`src/rtl/seq_long_divider.sv`:
```
// Sequential restoring long divider, one quotient bit per clock.
// Start/done handshake, divide-by-zero flag, results held between ops.
module seq_long_divider #(
  parameter int DW = 8,
  parameter int MW = 4
) (
  input  logic          clk,
  input  logic          rst_n,
  input  logic          start,
  input  logic [DW-1:0] D,
  input  logic [MW-1:0] M,
  output logic          ready,
  output logic          busy,
  output logic          done,
  output logic [DW-1:0] Q,
  output logic [MW-1:0] R,
  output logic          div0
);

  localparam int CW = $clog2(DW + 1);

  typedef enum logic [1:0] {
    IDLE,
    CALC,
    DONE
  } state_t;

  state_t        state_q;
  logic [DW-1:0] d_sh_q;
  logic [MW-1:0] m_q;
  logic [MW:0]   rem_q;
  logic [DW-1:0] quo_q;
  logic [CW-1:0] cnt_q;
  logic          zero_q;
  logic [DW-1:0] q_q;
  logic [MW-1:0] r_q;
  logic          div0_q;
  logic          done_q;

  logic [MW:0]   t;
  logic          ge;
  logic [MW:0]   rem_d;
  logic [DW-1:0] quo_d;

  // One restoring step: trial subtract of the divisor from the shifted remainder.
  always_comb begin
    t     = {rem_q[MW-1:0], d_sh_q[DW-1]};
    ge    = (t >= {1'b0, m_q});
    rem_d = ge ? (t - {1'b0, m_q}) : t;
    quo_d = {quo_q[DW-2:0], ge};
  end

  // Control FSM and datapath; a zero divisor takes a single CALC cycle.
  always_ff @(posedge clk or negedge rst_n) begin
    if (!rst_n) begin
      state_q <= IDLE;
      d_sh_q  <= '0;
      m_q     <= '0;
      rem_q   <= '0;
      quo_q   <= '0;
      cnt_q   <= '0;
      zero_q  <= 1'b0;
      q_q     <= '0;
      r_q     <= '0;
      div0_q  <= 1'b0;
      done_q  <= 1'b0;
    end else begin
      done_q <= 1'b0;
      unique case (state_q)
        IDLE, DONE: begin
          if (start) begin
            d_sh_q  <= D;
            m_q     <= M;
            rem_q   <= '0;
            quo_q   <= '0;
            state_q <= CALC;
            if (M != '0) begin
              cnt_q  <= CW'(DW);
              zero_q <= 1'b0;
            end else begin
              cnt_q  <= CW'(1);
              zero_q <= 1'b1;
            end
          end
        end
        CALC: begin
          if (zero_q) begin
            q_q     <= '1;
            r_q     <= d_sh_q[MW-1:0];
            div0_q  <= 1'b1;
            done_q  <= 1'b1;
            zero_q  <= 1'b0;
            cnt_q   <= '0;
            state_q <= DONE;
          end else begin
            rem_q  <= rem_d;
            quo_q  <= quo_d;
            d_sh_q <= {d_sh_q[DW-2:0], 1'b0};
            cnt_q  <= cnt_q - CW'(1);
            if (cnt_q == CW'(1)) begin
              q_q     <= quo_d;
              r_q     <= rem_d[MW-1:0];
              div0_q  <= 1'b0;
              done_q  <= 1'b1;
              state_q <= DONE;
            end
          end
        end
        default: state_q <= IDLE;
      endcase
    end
  end

  assign ready = (state_q != CALC);
  assign busy  = (state_q == CALC);
  assign done  = done_q;
  assign Q     = q_q;
  assign R     = r_q;
  assign div0  = div0_q;

endmodule
```
`config.mk`:
```
export PLATFORM = ihp-sg13g2
export DESIGN_NAME = seq_long_divider
export DESIGN_NICKNAME = d
export VERILOG_FILES = /design/src/rtl/seq_long_divider.sv
export SDC_FILE = /design/constraint.sdc
export NUM_CORES = 1
export LEC_CHECK = 0
export ABC_AREA = 1
export BUFFER_PORTS_ARGS = -buffer_cell sg13g2_buf_2
export CAP_MARGIN = 20
export CORE_MARGIN = 17
export CORE_UTILIZATION = 30
export DETAILED_ROUTE_END_ITERATION = 8
export GPL_TIMING_DRIVEN = 0
export PLACE_DENSITY = 0.59
export SYNTH_ARGS = -nofsm -noshare
export SYNTH_HDL_FRONTEND = slang
export SYNTH_SLANG_ARGS = --single-unit
```
`constraint.sdc`:
```
create_clock -name clk -period 3.1 [get_ports clk]
set_input_delay 0.31 -clock clk [delete_from_list [all_inputs] [get_ports clk]]
set_output_delay 0.31 -clock clk [all_outputs]
set_load 0.005 [all_outputs]
```
* Word-level counts from Yosys, hierarchy flattened *
Cells that the tools add are included.
W data, S select, Z words.

word-level totals
  flip-flop bits (word level) = 44
  input port bits = 15
  output and inout port bits = 16
  logic and storage cells = 61

operators by class
  $add $sub $neg = 2
  magnitude comparators = 1
  equality and inequality tests = 7
  multiplexer cells = 30
  reductions and logical operators = 10

operator list
  kind                   number
  $mux W4                8
  $mux W8                4
  $pmux W4 S2            2
  $pmux W8 S2            1
  $mux W7                2
  $pmux W7 S2            1
  $reduce_and A2 Y1      4
  $mux W1                7
  $mux W2                3
  $ge A5 B4 Y1           1
  $eq A4 B1 Y1 const B   1
  $ne A2 B2 Y1 const B   2
  $pmux W2 S2            1
  $reduce_bool A2 Y1     2
  $reduce_bool A4 Y1     1
  $sub A4 B1 Y4 const B  1
  $sub A4 B4 Y4          1
  $ne A3 B1 Y1 const B   1
  $reduce_and A3 Y1      1
  $eq A2 B1 Y1 const B   1
  $eq A2 B2 Y1 const B   1
  $logic_not A2 Y1       1
  $ne A2 B1 Y1 const B   1
  $pmux W1 S2            1
  $reduce_or A2 Y1       1

* Depth between registers and ports, before layout *
Gate-level depths: netlist of the first run.

  word-level depth = 4
  gate-level depth with buffers = 12
  mapped depth without buffers = 12

* Least setup slack after synthesis of the first run *
Ideal clock, no wire load.

  kind = reg-to-reg
  start = register state_q[0]
  end = register q_q[4] (netlist: Q[4])
  library setup time = 0.119 ns
  data arrival time = 0.945 ns
  required time = 2.981 ns
  slack = 2.036 ns
  stages on the path, launching flop included = 10
  buffers on the path = 1
  clock period less this slack = 1.064 ns
  cells stage by stage = dfrbpq_1 -> inv_1 -> nor2_2 -> inv_2 -> nor2_2 -> a22oi_1 -> nand2_2 -> buf_8 -> a21oi_1 -> a21o_1

on the way
  cells in the longest elaborated chain, start to end = 2

ends and longest elaborated chain
  item                                line  RTL
  from (decl)                         28    state_t state_q;
  from (signal assigned)              56    state_q <= IDLE;
  from (signal assigned)              76    state_q <= CALC;
  from (signal assigned)              94    state_q <= DONE;
  $eq A2 B1 Y1                        69    unique case (state_q)
  $reduce_and A2 Y1 (no source line)  -
  to (signal assigned)                101   q_q <= quo_d;
  to (decl)                           35    logic [DW-1:0] q_q;

No other way between the ends.
A chain may end at the register's enable or synchronous reset.

* Worst setup path after layout of the first run *
  start = register state_q[0]
  end = register q_q[5] (netlist: Q[5])

Same word-level chain as after synthesis.

==> summary.md, run 1 <==
| Metric | Value |
|---|---|
| Vias per cell | `5.94` |
| Area leader, netlist | `dfrbpq_1` |
| Peak supply drop | `between 3000 and 4000 uV` |
| All-layer global routing usage | `0.0501` |
| Vias in the first global route | `approximately 1,800` |
| Worst R2R Setup Slack | `approximately 1.5 ns` |
| WL Metal4 | `around 89 um` |
| Req. time, crit path | `roughly 3.2 ns` |
| Cts hold-fix bufs | `0` |
| CP arrival | `approximately 1.7 ns` |
| Synth unique cells | `22` |
| Gate Count Post-Synth | `about 230` |
| Simple-gate share of the synthesized area | `0.160` |
| Tapcell Cnt | `0` |
| CP Class | `reg -> reg` |
| RSZ-0062 raised after global routing | `no` |
| Gr busiest metal | `Metal2` |
| Synth top area share | `0.573` |
| Yosys warnings | `1` |
| Buffers & Inverters on Critical Path | `5` |
| Flop and latch count out of synthesis | `44` |
| Antenna Nets Post-Route | `0` |
| Largest net degree at the start of global routing | `9` |
| CTS Buf Count | `9` |
| Syn_area_per_cell | `16.4 um^2` |
| Placed cell count | `275` |
| Leak pwr | `about 500 nW` |
| TritonCTS clock tree | `built` |
| Worst setup SP type | `register` |
| Fraction of layout cells with a size suffix above 1 | `0.170` |
| Port buffer count | `30` |
| RD Place Congestion | `around 0.46` |
| Xor and xnor area share after synthesis | `0.0232` |
| Worst path cell trace | `inv_1, nor2_2, inv_2, nor2_2, buf_1, a22oi_1, nand2_2, buf_4, buf_1, a21o_1` |
| Ports | `31` |
| Most frequent cells in the layout | `44 x dfrbpq_1, 39 x o21ai_1, 35 x nand2_1, 32 x inv_1, 31 x buf_2` |
| Period minus WS final | `between 1.5 and 2 ns` |
| Net Sw Frac | `0.307` |
| Metal4 Usage GRT | `0` |
| Wirelength, routed | `slightly above 7000 um` |
| Die Footprint | `about 0.021 mm^2` |
| Syn nets | `between 200 and 250` |
| CP max FO | `8` |
| Top post-synthesis cells by area | `dfrbpq_1 57%, o21ai_1 9.4%, nand2_1 6.8%, inv_1 4.1%, a21oi_1 3.9%` |
| Tcrit/Tclk final | `0.512` |
| Layout Nets | `~300` |
| Power Density | `around 500 mW/mm^2` |
| Worst min path class | `in -> reg` |
| Core area | `0.0122 mm^2` |
| Largest family of logic cells by synthesized area | `compound AO/OA/AOI/OAI gates` |
| # Post-CTS Setup Buffers | `0` |
| Metal2 usage | `0.124` |
| Finished Layout Cells | `between 200 and 300` |
| Complex-gate fraction of the synthesized area | `0.172` |
| Final Hold Fails | `0` |
| Status | `finished, final reports clean` |
| Maxcap violations | `0` |
| GR Layer Usage Metal3 | `0.0816` |
| Hold depth | `3` |
| P_sw | `roughly 670 uW` |
| R2r endpoint | `Q[5]` |
| CP top delay family | `buffers and inverters` |
| Setup TNS | `0 ns` |
| Ant diodes | `0` |
| Root buf cell | `buf_4` |
| Worst path slowest cell | `dfrbpq_1` |
| Wl on Metal2 | `between 3000 and 4000 um` |
| CP Capture Point | `Q[5]` |
| Clock share of power | `0.110` |
| Final Util | `0.352` |
| Register area | `0.00216 mm^2` |
| Worst Max-Slew Pin Slew | `roughly 0.24 ns` |
| Crit path from | `state_q[0]` |
| Mux cell area share after synthesis | `0.00483` |
| Drt wl/cell | `between 20 and 30 um` |
| First-pass GRT wire length | `11,700 um` |
| Gate power share | `0.348` |
| Fillers | `805` |
| Rel. slew slack | `0.906` |
| Max Slew Vio Count | `0` |
| DR DRC count | `0` |
| Post-synthesis sequential area ratio | `0.573` |
| Worst r2r path cells | `10` |
| Starting density of the core | `0.308` |
| Levels on crit path | `10` |
| Clk buf depth | `2` |
| Internal power | `around 1.5 mW` |
| PostCTS Resize Cnt | `0` |
| Die Height | `roughly 150 um` |
| First-pass DRT Iterations | `4` |
| P&R area growth vs syn | `14.4%` |
| Reg power frac | `0.541` |
| Leading cell type in the layout, fill and taps excluded | `dfrbpq_1` |
| Crit. End Element | `register` |
| Reg clk slew, reported paths | `~0.050 ns` |
| Pins over their fanout limit | `0` |
| Area of the mapped netlist | `about 0.0038 mm^2` |
| F_max | `630 MHz` |
| Final setup viols | `0` |
| Critical R2R Launch | `state_q[0]` |
| Multi-input gate area | `between 0.001 and 0.0015 mm^2` |
| CTS sink count | `44` |
| Die width | `approximately 150 um` |
| Vias | `~1,700` |
| CTS H-Tree Depth | `3` |
| Slowest cell delay on critical path | `about 0.19 ns` |
| Remaining Overflow, GRT | `0` |
| Clk Latency, worst-skew pair | `0.24 ns` |
| Metal3 WL | `between 3000 and 4000 um` |
| Layout Skew | `0.00346 ns` |
| Post-DP HPWL | `5630 um` |
| Placement Rows | `29` |
| Initial antenna violation count | `0` |
| Starting DRT DRC Count | `68` |
cell usage after synthesis, drive strengths merged:
cell type,n
a21o,9
a21oi,16
a22oi,3
buf,8
dfrbpq,44
inv,30
mux2,1
nand2,37
nand2b,9
nand3,14
nand3b,1
nor2,10
nor4,2
o21ai,39
xnor2,5
xor2,1
per-layer routing:
layer | up-vias | share of wire
Metal1 | 908 | -
Metal4 | 0 | 0.012
Metal2 | 780 | 0.54
Metal3 | 24 | 0.44
Metal5 | - | 0
final cells by class:
class / instances / area share
sequential: 44 / 0.501
multi-input combinational: 147 / 0.315
timing repair buffer: 46 / 0.0903
inverter: 30 / 0.0388
clock buffer: 9 / 0.0304
buffer: 8 / 0.0194
clock inverter: 4 / 0.00506
kinds of logic after synthesis:
| kind of cell | after synthesis |
|---|---|
| AOI/OAI and AO/OA | 67 |
| xor gates and xnor gates | 6 |
| buffers and inverters | 38 |
| DFF | 44 |
| muxes | 1 |
| and+or+nand+nor | 73 |
how the worst min path moves through the flow:
stage	startpoint	end	slack [ns]
4_1_cts	M[1]	m_q[1]	0.23
3_5_place_dp	d_sh_q[5]	d_sh_q[5]	0.28
2_1_floorplan	d_sh_q[4]	d_sh_q[4]	0.27
6_report	M[1]	m_q[1]	0.24
5_1_grt	M[1]	m_q[1]	0.23
3_3_place_gp	d_sh_q[6]	d_sh_q[6]	0.28
worst reg2reg max path: cells and delay by family, from the launching register on:
kind	cells	stage delay, ns
buffers and inverters	5	0.65
AND/OR/NAND/NOR	3	0.33
AO/OA/AOI/OAI	2	0.29
flip-flops	1	0.19
stage by stage:
| stage | hold WS [ns] | instance area [um^2] | total power, mW | setup slack (ns) |
|---|---|---|---|---|
| 3_5_place_dp | 0.280 | 4150 | 1.96 | 1.50 |
| 2_1_floorplan | 0.265 | 3760 | 1.69 | 2.04 |
| 3_3_place_gp | 0.275 | 4030 | 1.92 | 1.78 |
| 5_1_grt | 0.230 | 4300 | 2.35 | 1.34 |
| 4_1_cts | 0.227 | 4300 | 2.21 | 1.48 |
| 6_report | 0.243 | 4300 | 2.19 | 1.51 |
power groups by stage:
stage          Sequential, mW  Combinational, mW  Clock (mW)
3_3_place_gp             1.19              0.723           0
2_1_floorplan            1.17              0.518           0
5_1_grt                  1.21              0.870       0.271
6_report                 1.19              0.764       0.242
4_1_cts                  1.19              0.772       0.249
3_5_place_dp             1.20              0.765           0
sequential cells by signal, indices dropped and copies added (netlist names), 2 cells and up:
signal	count
Q	8
m_q	4
state_q	2
d_sh_q	8
quo_q	7
cnt_q	4
rem_q	4
R	4
Note: power is estimated with default switching activity, not from simulation.
==> run 2, diff against run 1 <==
- clock period: 3.1 -> 1.6 ns (I/O delays scaled with it)
==> run 2 against run 1 <==
  * Count of clock-buffer cells in the layout unchanged
  * Combinational power grew 95%
  * Clock skew hardly changed
  * Critical path depth unchanged
  * First-iteration DRC count down 1.5%
  * Worst setup slack worse by 1.4 ns
  * Sequential share of layout area down 0.063 points
  * Sequential cell count unchanged
  * Wire length is 0.37% higher
  * Utilization hardly changed
  * Critical endpoint is now quo_q[3]
  * Largest power group unchanged
==> summary.md, run 2 (synthesis results as in run 1) <==
| Metric | Value |
|---|---|
| Status | `finished, final reports clean` |
| Clock share of power | `0.110 (about the same)` |
| Reg power frac | `0.539 (-0.002)` |
| Clk Latency, worst-skew pair | `0.24 ns (about the same)` |
| Post-DP HPWL | `5630 um (unchanged)` |
| Vias | `1,706 (-0.35%)` |
| Reg clk slew, reported paths | `0.05 ns (about the same)` |
| Final Hold Fails | `0 (unchanged)` |
| First-pass GRT wire length | `11,700 um (about the same)` |
| Worst min path class | `in -> reg` |
| Ant diodes | `0 (unchanged)` |
| F_max | `687 MHz (+9.1%)` |
| CTS Buf Count | `9 (unchanged)` |
| Hold depth | `3 (unchanged)` |
| Tapcell Cnt | `0 (unchanged)` |
| Gate power share | `0.350 (+0.002)` |
| Power Density | `990 mW/mm^2 (+94%)` |
| R2r endpoint | `quo_q[3]` |
| Crit. End Element | `register` |
| Clk buf depth | `2 (unchanged)` |
| Worst r2r path cells | `10 (unchanged)` |
| Most frequent cells in the layout | `44 x dfrbpq_1, 39 x o21ai_1, 35 x nand2_1, 34 x buf_2, 32 x inv_1` |
| Leak pwr | `510 nW (about the same)` |
| Peak supply drop | `7220 uV (+94%)` |
| # Post-CTS Setup Buffers | `0 (unchanged)` |
| Placement Rows | `29 (unchanged)` |
| Worst Max-Slew Pin Slew | `0.235 ns (-0.00000930 ns)` |
| Critical R2R Launch | `state_q[0]` |
| Pins over their fanout limit | `0 (unchanged)` |
| Fraction of layout cells with a size suffix above 1 | `0.181 (+0.0104)` |
| Net Sw Frac | `0.308 (+0.000654)` |
| Layout Skew | `0.00320 ns (-0.000258 ns)` |
| TritonCTS clock tree | `built` |
| Endpoint of the worst hold path | `m_q[1]` |
| P&R area growth vs syn | `14.5%` |
| Req. time, crit path | `1.71 ns (-1.51 ns)` |
| Antenna Nets Post-Route | `0 (unchanged)` |
| Largest net degree at the start of global routing | `9 (unchanged)` |
| Placed cell count | `275 (unchanged)` |
| Initial antenna violation count | `0 (unchanged)` |
| All-layer global routing usage | `0.0501 (about the same)` |
| Tcrit/Tclk final | `0.910 (+0.397)` |
| CTS H-Tree Depth | `3 (unchanged)` |
| Finished Layout Cells | `288 (unchanged)` |
| Core area | `0.0122 mm^2 (unchanged)` |
| Leading cell type in the layout, fill and taps excluded | `dfrbpq_1` |
| Die Footprint | `0.0213 mm^2 (unchanged)` |
| Die Height | `146 um (unchanged)` |
| Remaining Overflow, GRT | `0 (unchanged)` |
| RD Place Congestion | `0.461 (unchanged)` |
| CP arrival | `1.57 ns (-0.14 ns)` |
| Layout Nets | `301 (unchanged)` |
| Starting DRT DRC Count | `67 (-1.5%)` |
| CP Class | `reg -> reg` |
| Max Slew Vio Count | `0 (unchanged)` |
| Vias in the first global route | `1,819 (unchanged)` |
| Worst setup SP type | `register` |
| CTS sink count | `44 (unchanged)` |
| Root buf cell | `buf_4` |
| Wirelength, routed | `7310 um (+0.37%)` |
| Starting density of the core | `0.308 (unchanged)` |
| Final setup viols | `0 (unchanged)` |
| P_sw | `1.31 mW (+95%)` |
| Drt wl/cell | `25.4 um (+0.37%)` |
| CP max FO | `8 (unchanged)` |
| Tot Pwr | `4.26 mW (+94%)` |
| First-pass DRT Iterations | `4 (unchanged)` |
| Die width | `146 um (unchanged)` |
| Port buffer count | `30 (unchanged)` |
| DR DRC count | `0 (unchanged)` |
| Internal power | `2.95 mW (+94%)` |
| Worst Hold Launch | `M[1]` |
| Ports | `31 (unchanged)` |
| RSZ-0062 raised after global routing | `no` |
| Maxcap violations | `0 (unchanged)` |
| Setup TNS | `0 ns (unchanged)` |
| Worst R2R Setup Slack | `0.14 ns (-1.37 ns)` |
| Vias per cell | `5.92 (-0.35%)` |
| Rel. slew slack | `0.906 (about the same)` |
| Cts hold-fix bufs | `0 (unchanged)` |
| Period minus WS final | `1.46 ns (-0.133 ns)` |
-- run 2: worst max-delay path by stage --
stage | cells after the start | to | slack (ns) | from
floorplan | 9 | Q[4] | 0.54 | state_q[0]
global placement | 8 | Q[4] | 0.28 | state_q[0]
detailed placement | 10 | Q[3] | 0.002 | state_q[0]
CTS | 11 | Q[5] | 0.07 | state_q[0]
global route | 11 | R[2] | 0.008 | state_q[0]
finish | 10 | quo_q[3] | 0.14 | state_q[0]
-- run 2: cell type report --
class	instances	area (um^2)
Fill cell	802	7900
Sequential cell	44	2160
Multi-Input combinational cell	147	1350
Timing Repair Buffer	46	394
Inverter	30	167
Clock buffer	9	131
Buffer	8	83.5
Clock inverter	4	21.8
-- run 2: metrics by stage --
step / utilization / hold slack, ns / area (um^2) / worst slack (ns)
global route: 0.353 / 0.0804 / 4310 / 0.00839
finish: 0.353 / 0.0940 / 4310 / 0.145
CTS: 0.353 / 0.0769 / 4300 / 0.0714
detailed placement: 0.340 / 0.280 / 4150 / 0.00150
floorplan: - / 0.257 / 3760 / 0.536
global placement: 0.330 / 0.275 / 4030 / 0.276
-- run 2: repair_timing --
item                                    CTS  global route
endpoints found under the setup margin    5             8
gates resized for setup                   2             1
pin swaps                                 0             0
-- run 2: power by group through the flow --
stage	sequential, mW	clock [mW]	combinational (mW)
2_1_floorplan	2.28	0	1.00
3_3_place_gp	2.31	0	1.40
3_5_place_dp	2.32	0	1.48
4_1_cts	2.30	0.483	1.50
5_1_grt	2.34	0.524	1.70
6_report	2.30	0.469	1.49
-- run 2: critical path, stage by stage (launching register included) --
cell and delay [ns]:
dfrbpq_1 0.19, inv_1 0.05, nor2_2 0.14, inv_2 0.10
nor2_2 0.07, buf_2 0.14, nor2_2 0.11, inv_2 0.11
buf_2 0.12, buf_1 0.19, o21ai_1 0.10
-- run 2: metal layers --
| layer | global-route usage | routed length, um | vias to the layer above |
|---|---|---|---|
| Metal5 | 0 | 0 | - |
| Metal4 | 0 | 73 | 0 |
| Metal3 | 0.0821 | 3240 | 20 |
| Metal2 | 0.123 | 3990 | 779 |
| Metal1 | - | - | 907 |
==> run 3, diff against run 2 <==
- CORE_ASPECT_RATIO: not set -> 1.4
==> run 3 against run 2 <==
  * Via count decreased by 0.12%
  * Cell area unchanged
  * Utilization increased by 0.34 points
  * Sequential power about the same
  * Count of clock-buffer cells in the layout unchanged
  * Clock power decreased by 2%
  * Register-to-register slack improved by 0.05 ns
  * Worst setup slack improved by 0.046 ns
  * Highest routed layer unchanged
==> summary.md, run 3 (synthesis results as in run 1) <==
| Metric | Value |
|---|---|
| Tapcell Cnt | `0 (unchanged)` |
| Tcrit/Tclk final | `0.881 (-0.0285)` |
| Fraction of layout cells with a size suffix above 1 | `0.181 (unchanged)` |
| Port buffer count | `30 (unchanged)` |
| Pins over their fanout limit | `0 (unchanged)` |
| Multi-input gate area | `0.00135 mm^2 (unchanged)` |
| # Post-CTS Setup Buffers | `0 (unchanged)` |
| Vias per cell | `5.92 (-0.12%)` |
| Ports | `31 (unchanged)` |
| Gate power share | `0.349 (about the same)` |
| Internal power | `2.95 mW (about the same)` |
| Post-DP HPWL | `5480 um (-2.8%)` |
| Register area | `0.00216 mm^2 (unchanged)` |
| Most frequent cells in the layout | `44 x dfrbpq_1, 39 x o21ai_1, 35 x nand2_1, 34 x buf_2, 32 x inv_1` |
| Leading cell type in the layout, fill and taps excluded | `dfrbpq_1` |
| Crit. End Element | `register` |
| Req. time, crit path | `1.72 ns (about the same)` |
| CTS sink count | `44 (unchanged)` |
| Period minus WS final | `1.41 ns (-0.0456 ns)` |
| Starting density of the core | `0.311 (+0.00296)` |
| Reg clk slew, reported paths | `0.05 ns (about the same)` |
| Antenna Nets Post-Route | `0 (unchanged)` |
| Max Slew Vio Count | `0 (unchanged)` |
| Die Height | `166 um (+14%)` |
| CP Class | `reg -> reg` |
| Clk Latency, worst-skew pair | `0.23 ns (about the same)` |
| Drt wl/cell | `24.4 um (-3.8%)` |
| First-pass GRT wire length | `11,100 um (-5.2%)` |
| Final setup viols | `0 (unchanged)` |
| Fillers | `798 (-0.50%)` |
| Layout Nets | `301 (unchanged)` |
| CTS H-Tree Depth | `3 (unchanged)` |
| Clk buf depth | `2 (unchanged)` |
| Die Footprint | `0.0214 mm^2 (+0.51%)` |
| Vias | `1,704 (-0.12%)` |
| CTS Buf Count | `9 (unchanged)` |
| Net Sw Frac | `0.302 (-0.00570)` |
| Metal3 WL | `3000 um (-7.4%)` |
| Remaining Overflow, GRT | `0 (unchanged)` |
| All-layer global routing usage | `0.0474 (-0.00278)` |
| Finished Layout Cells | `288 (unchanged)` |
| Root buf cell | `buf_4` |
| First-pass DRT Iterations | `4 (unchanged)` |
| Rel. slew slack | `0.904 (-0.00181)` |
| Setup TNS | `0 ns (unchanged)` |
| Power Density | `982 mW/mm^2 (-0.80%)` |
| P_sw | `1.28 mW (-2.6%)` |
| Core area | `0.0121 mm^2 (-0.95%)` |
| Design area | `0.00431 mm^2 (unchanged)` |
| RD Place Congestion | `0.484 (+4.9%)` |
| DR DRC count | `0 (unchanged)` |
| Worst Max-Slew Pin Slew | `0.240 ns (+0.00454 ns)` |
| Wirelength, routed | `7020 um (-3.8%)` |
| Starting DRT DRC Count | `95 (+42%)` |
| P&R area growth vs syn | `14.5% (unchanged)` |
| Hold Slack | `0.0970 ns (+0.00299 ns)` |
| Worst min path class | `in -> reg` |
| Wl on Metal2 | `3910 um (-2.0%)` |
| Clock share of power | `0.108 (-0.002)` |
| Largest net degree at the start of global routing | `9 (unchanged)` |
| Peak supply drop | `4680 uV (-35%)` |
| Placed cell count | `275 (unchanged)` |
| Vias in the first global route | `1,790 (-1.6%)` |
| Final Hold Fails | `0 (unchanged)` |
| Initial antenna violation count | `0 (unchanged)` |
| F_max | `709 MHz (+3.2%)` |
| Placement Rows | `34 (+17%)` |
| CP max FO | `8 (unchanged)` |
| CP arrival | `1.53 ns (-0.04 ns)` |
| WL Metal4 | `112 um (+53%)` |
| RSZ-0062 raised after global routing | `no` |
| TritonCTS clock tree | `built` |
| Layout Skew | `0.00416 ns (+0.000961 ns)` |
| Maxcap violations | `0 (unchanged)` |
| Leak pwr | `502 nW (-1.5%)` |
| Final Util | `0.356 (+0.00339)` |
| Area after DPL | `0.00415 mm^2 (unchanged)` |
| Ant diodes | `0 (unchanged)` |
| Die width | `129 um (-12%)` |
| Reg power frac | `0.543 (+0.004)` |
| Status | `finished, final reports clean` |
| Worst setup SP type | `register` |
## run 3: cell counts in the layout (fill, tap and decap cells not counted)
No cell type changed its count.
## run 3: final cells by class
cell class	count	area share
buffer	8	0.0194
clock buffer	9	0.0303
clock inverter	4	0.00506
inverter	30	0.0388
multi-input combinational	147	0.314
sequential	44	0.501
timing repair buffer	46	0.0914
## run 3: what timing repair did
| item | 4_1_cts | 5_1_grt |
|---|---|---|
| resized for setup | 0 | 3 |
| endpoints found under the setup margin | 0 | 19 |
| hold buffers | 0 | 0 |
## run 3: path summary, 6_finish.rpt
kind | startpoint | depth (start not counted) | to | slack (ns)
min in group asynchronous | rst_n | 2 | quo_q[1] | 0.27
min reg2reg | R[0] | 2 | R[0] | 0.30
min | M[1] | 3 | m_q[1] | 0.1
max in group asynchronous | rst_n | 3 | R[0] | 1.00
max reg2reg | state_q[0] | 11 | Q[6] | 0.19
max | state_q[0] | 11 | Q[6] | 0.19
## run 3: routing by layer
metal	share of wire	up-vias	track usage
Metal5	0	-	0
Metal2	0.56	763	0.123
Metal4	0.016	0	0
Metal1	-	911	-
Metal3	0.43	30	0.0713
## run 3: critical path, stage by stage (launching register included)
cell and delay, ns:
dfrbpq_1 0.19, inv_1 0.05, nor2_2 0.13, inv_2 0.09, nor2_2 0.07, buf_2 0.14, a22oi_1 0.12, nand2_2 0.13
buf_8 0.10, buf_2 0.12, a21oi_1 0.05, a21o_1 0.12
## run 3: per-stage QoR
stage               setup WS (ns)  total power, mW
floorplan                   0.536             3.28
global placement            0.311             3.71
detailed placement         0.0323             3.80
CTS                        0.0232             4.26
global route               0.0467             4.53
finish                      0.190             4.23
## run 3: power by group through the flow
stage               Clock (mW)  Sequential (mW)  Combinational [mW]
floorplan                    0             2.28                1.00
global placement             0             2.31                1.40
detailed placement           0             2.32                1.48
CTS                      0.474             2.30                1.48
global route             0.515             2.33                1.68
finish                   0.458             2.30                1.48
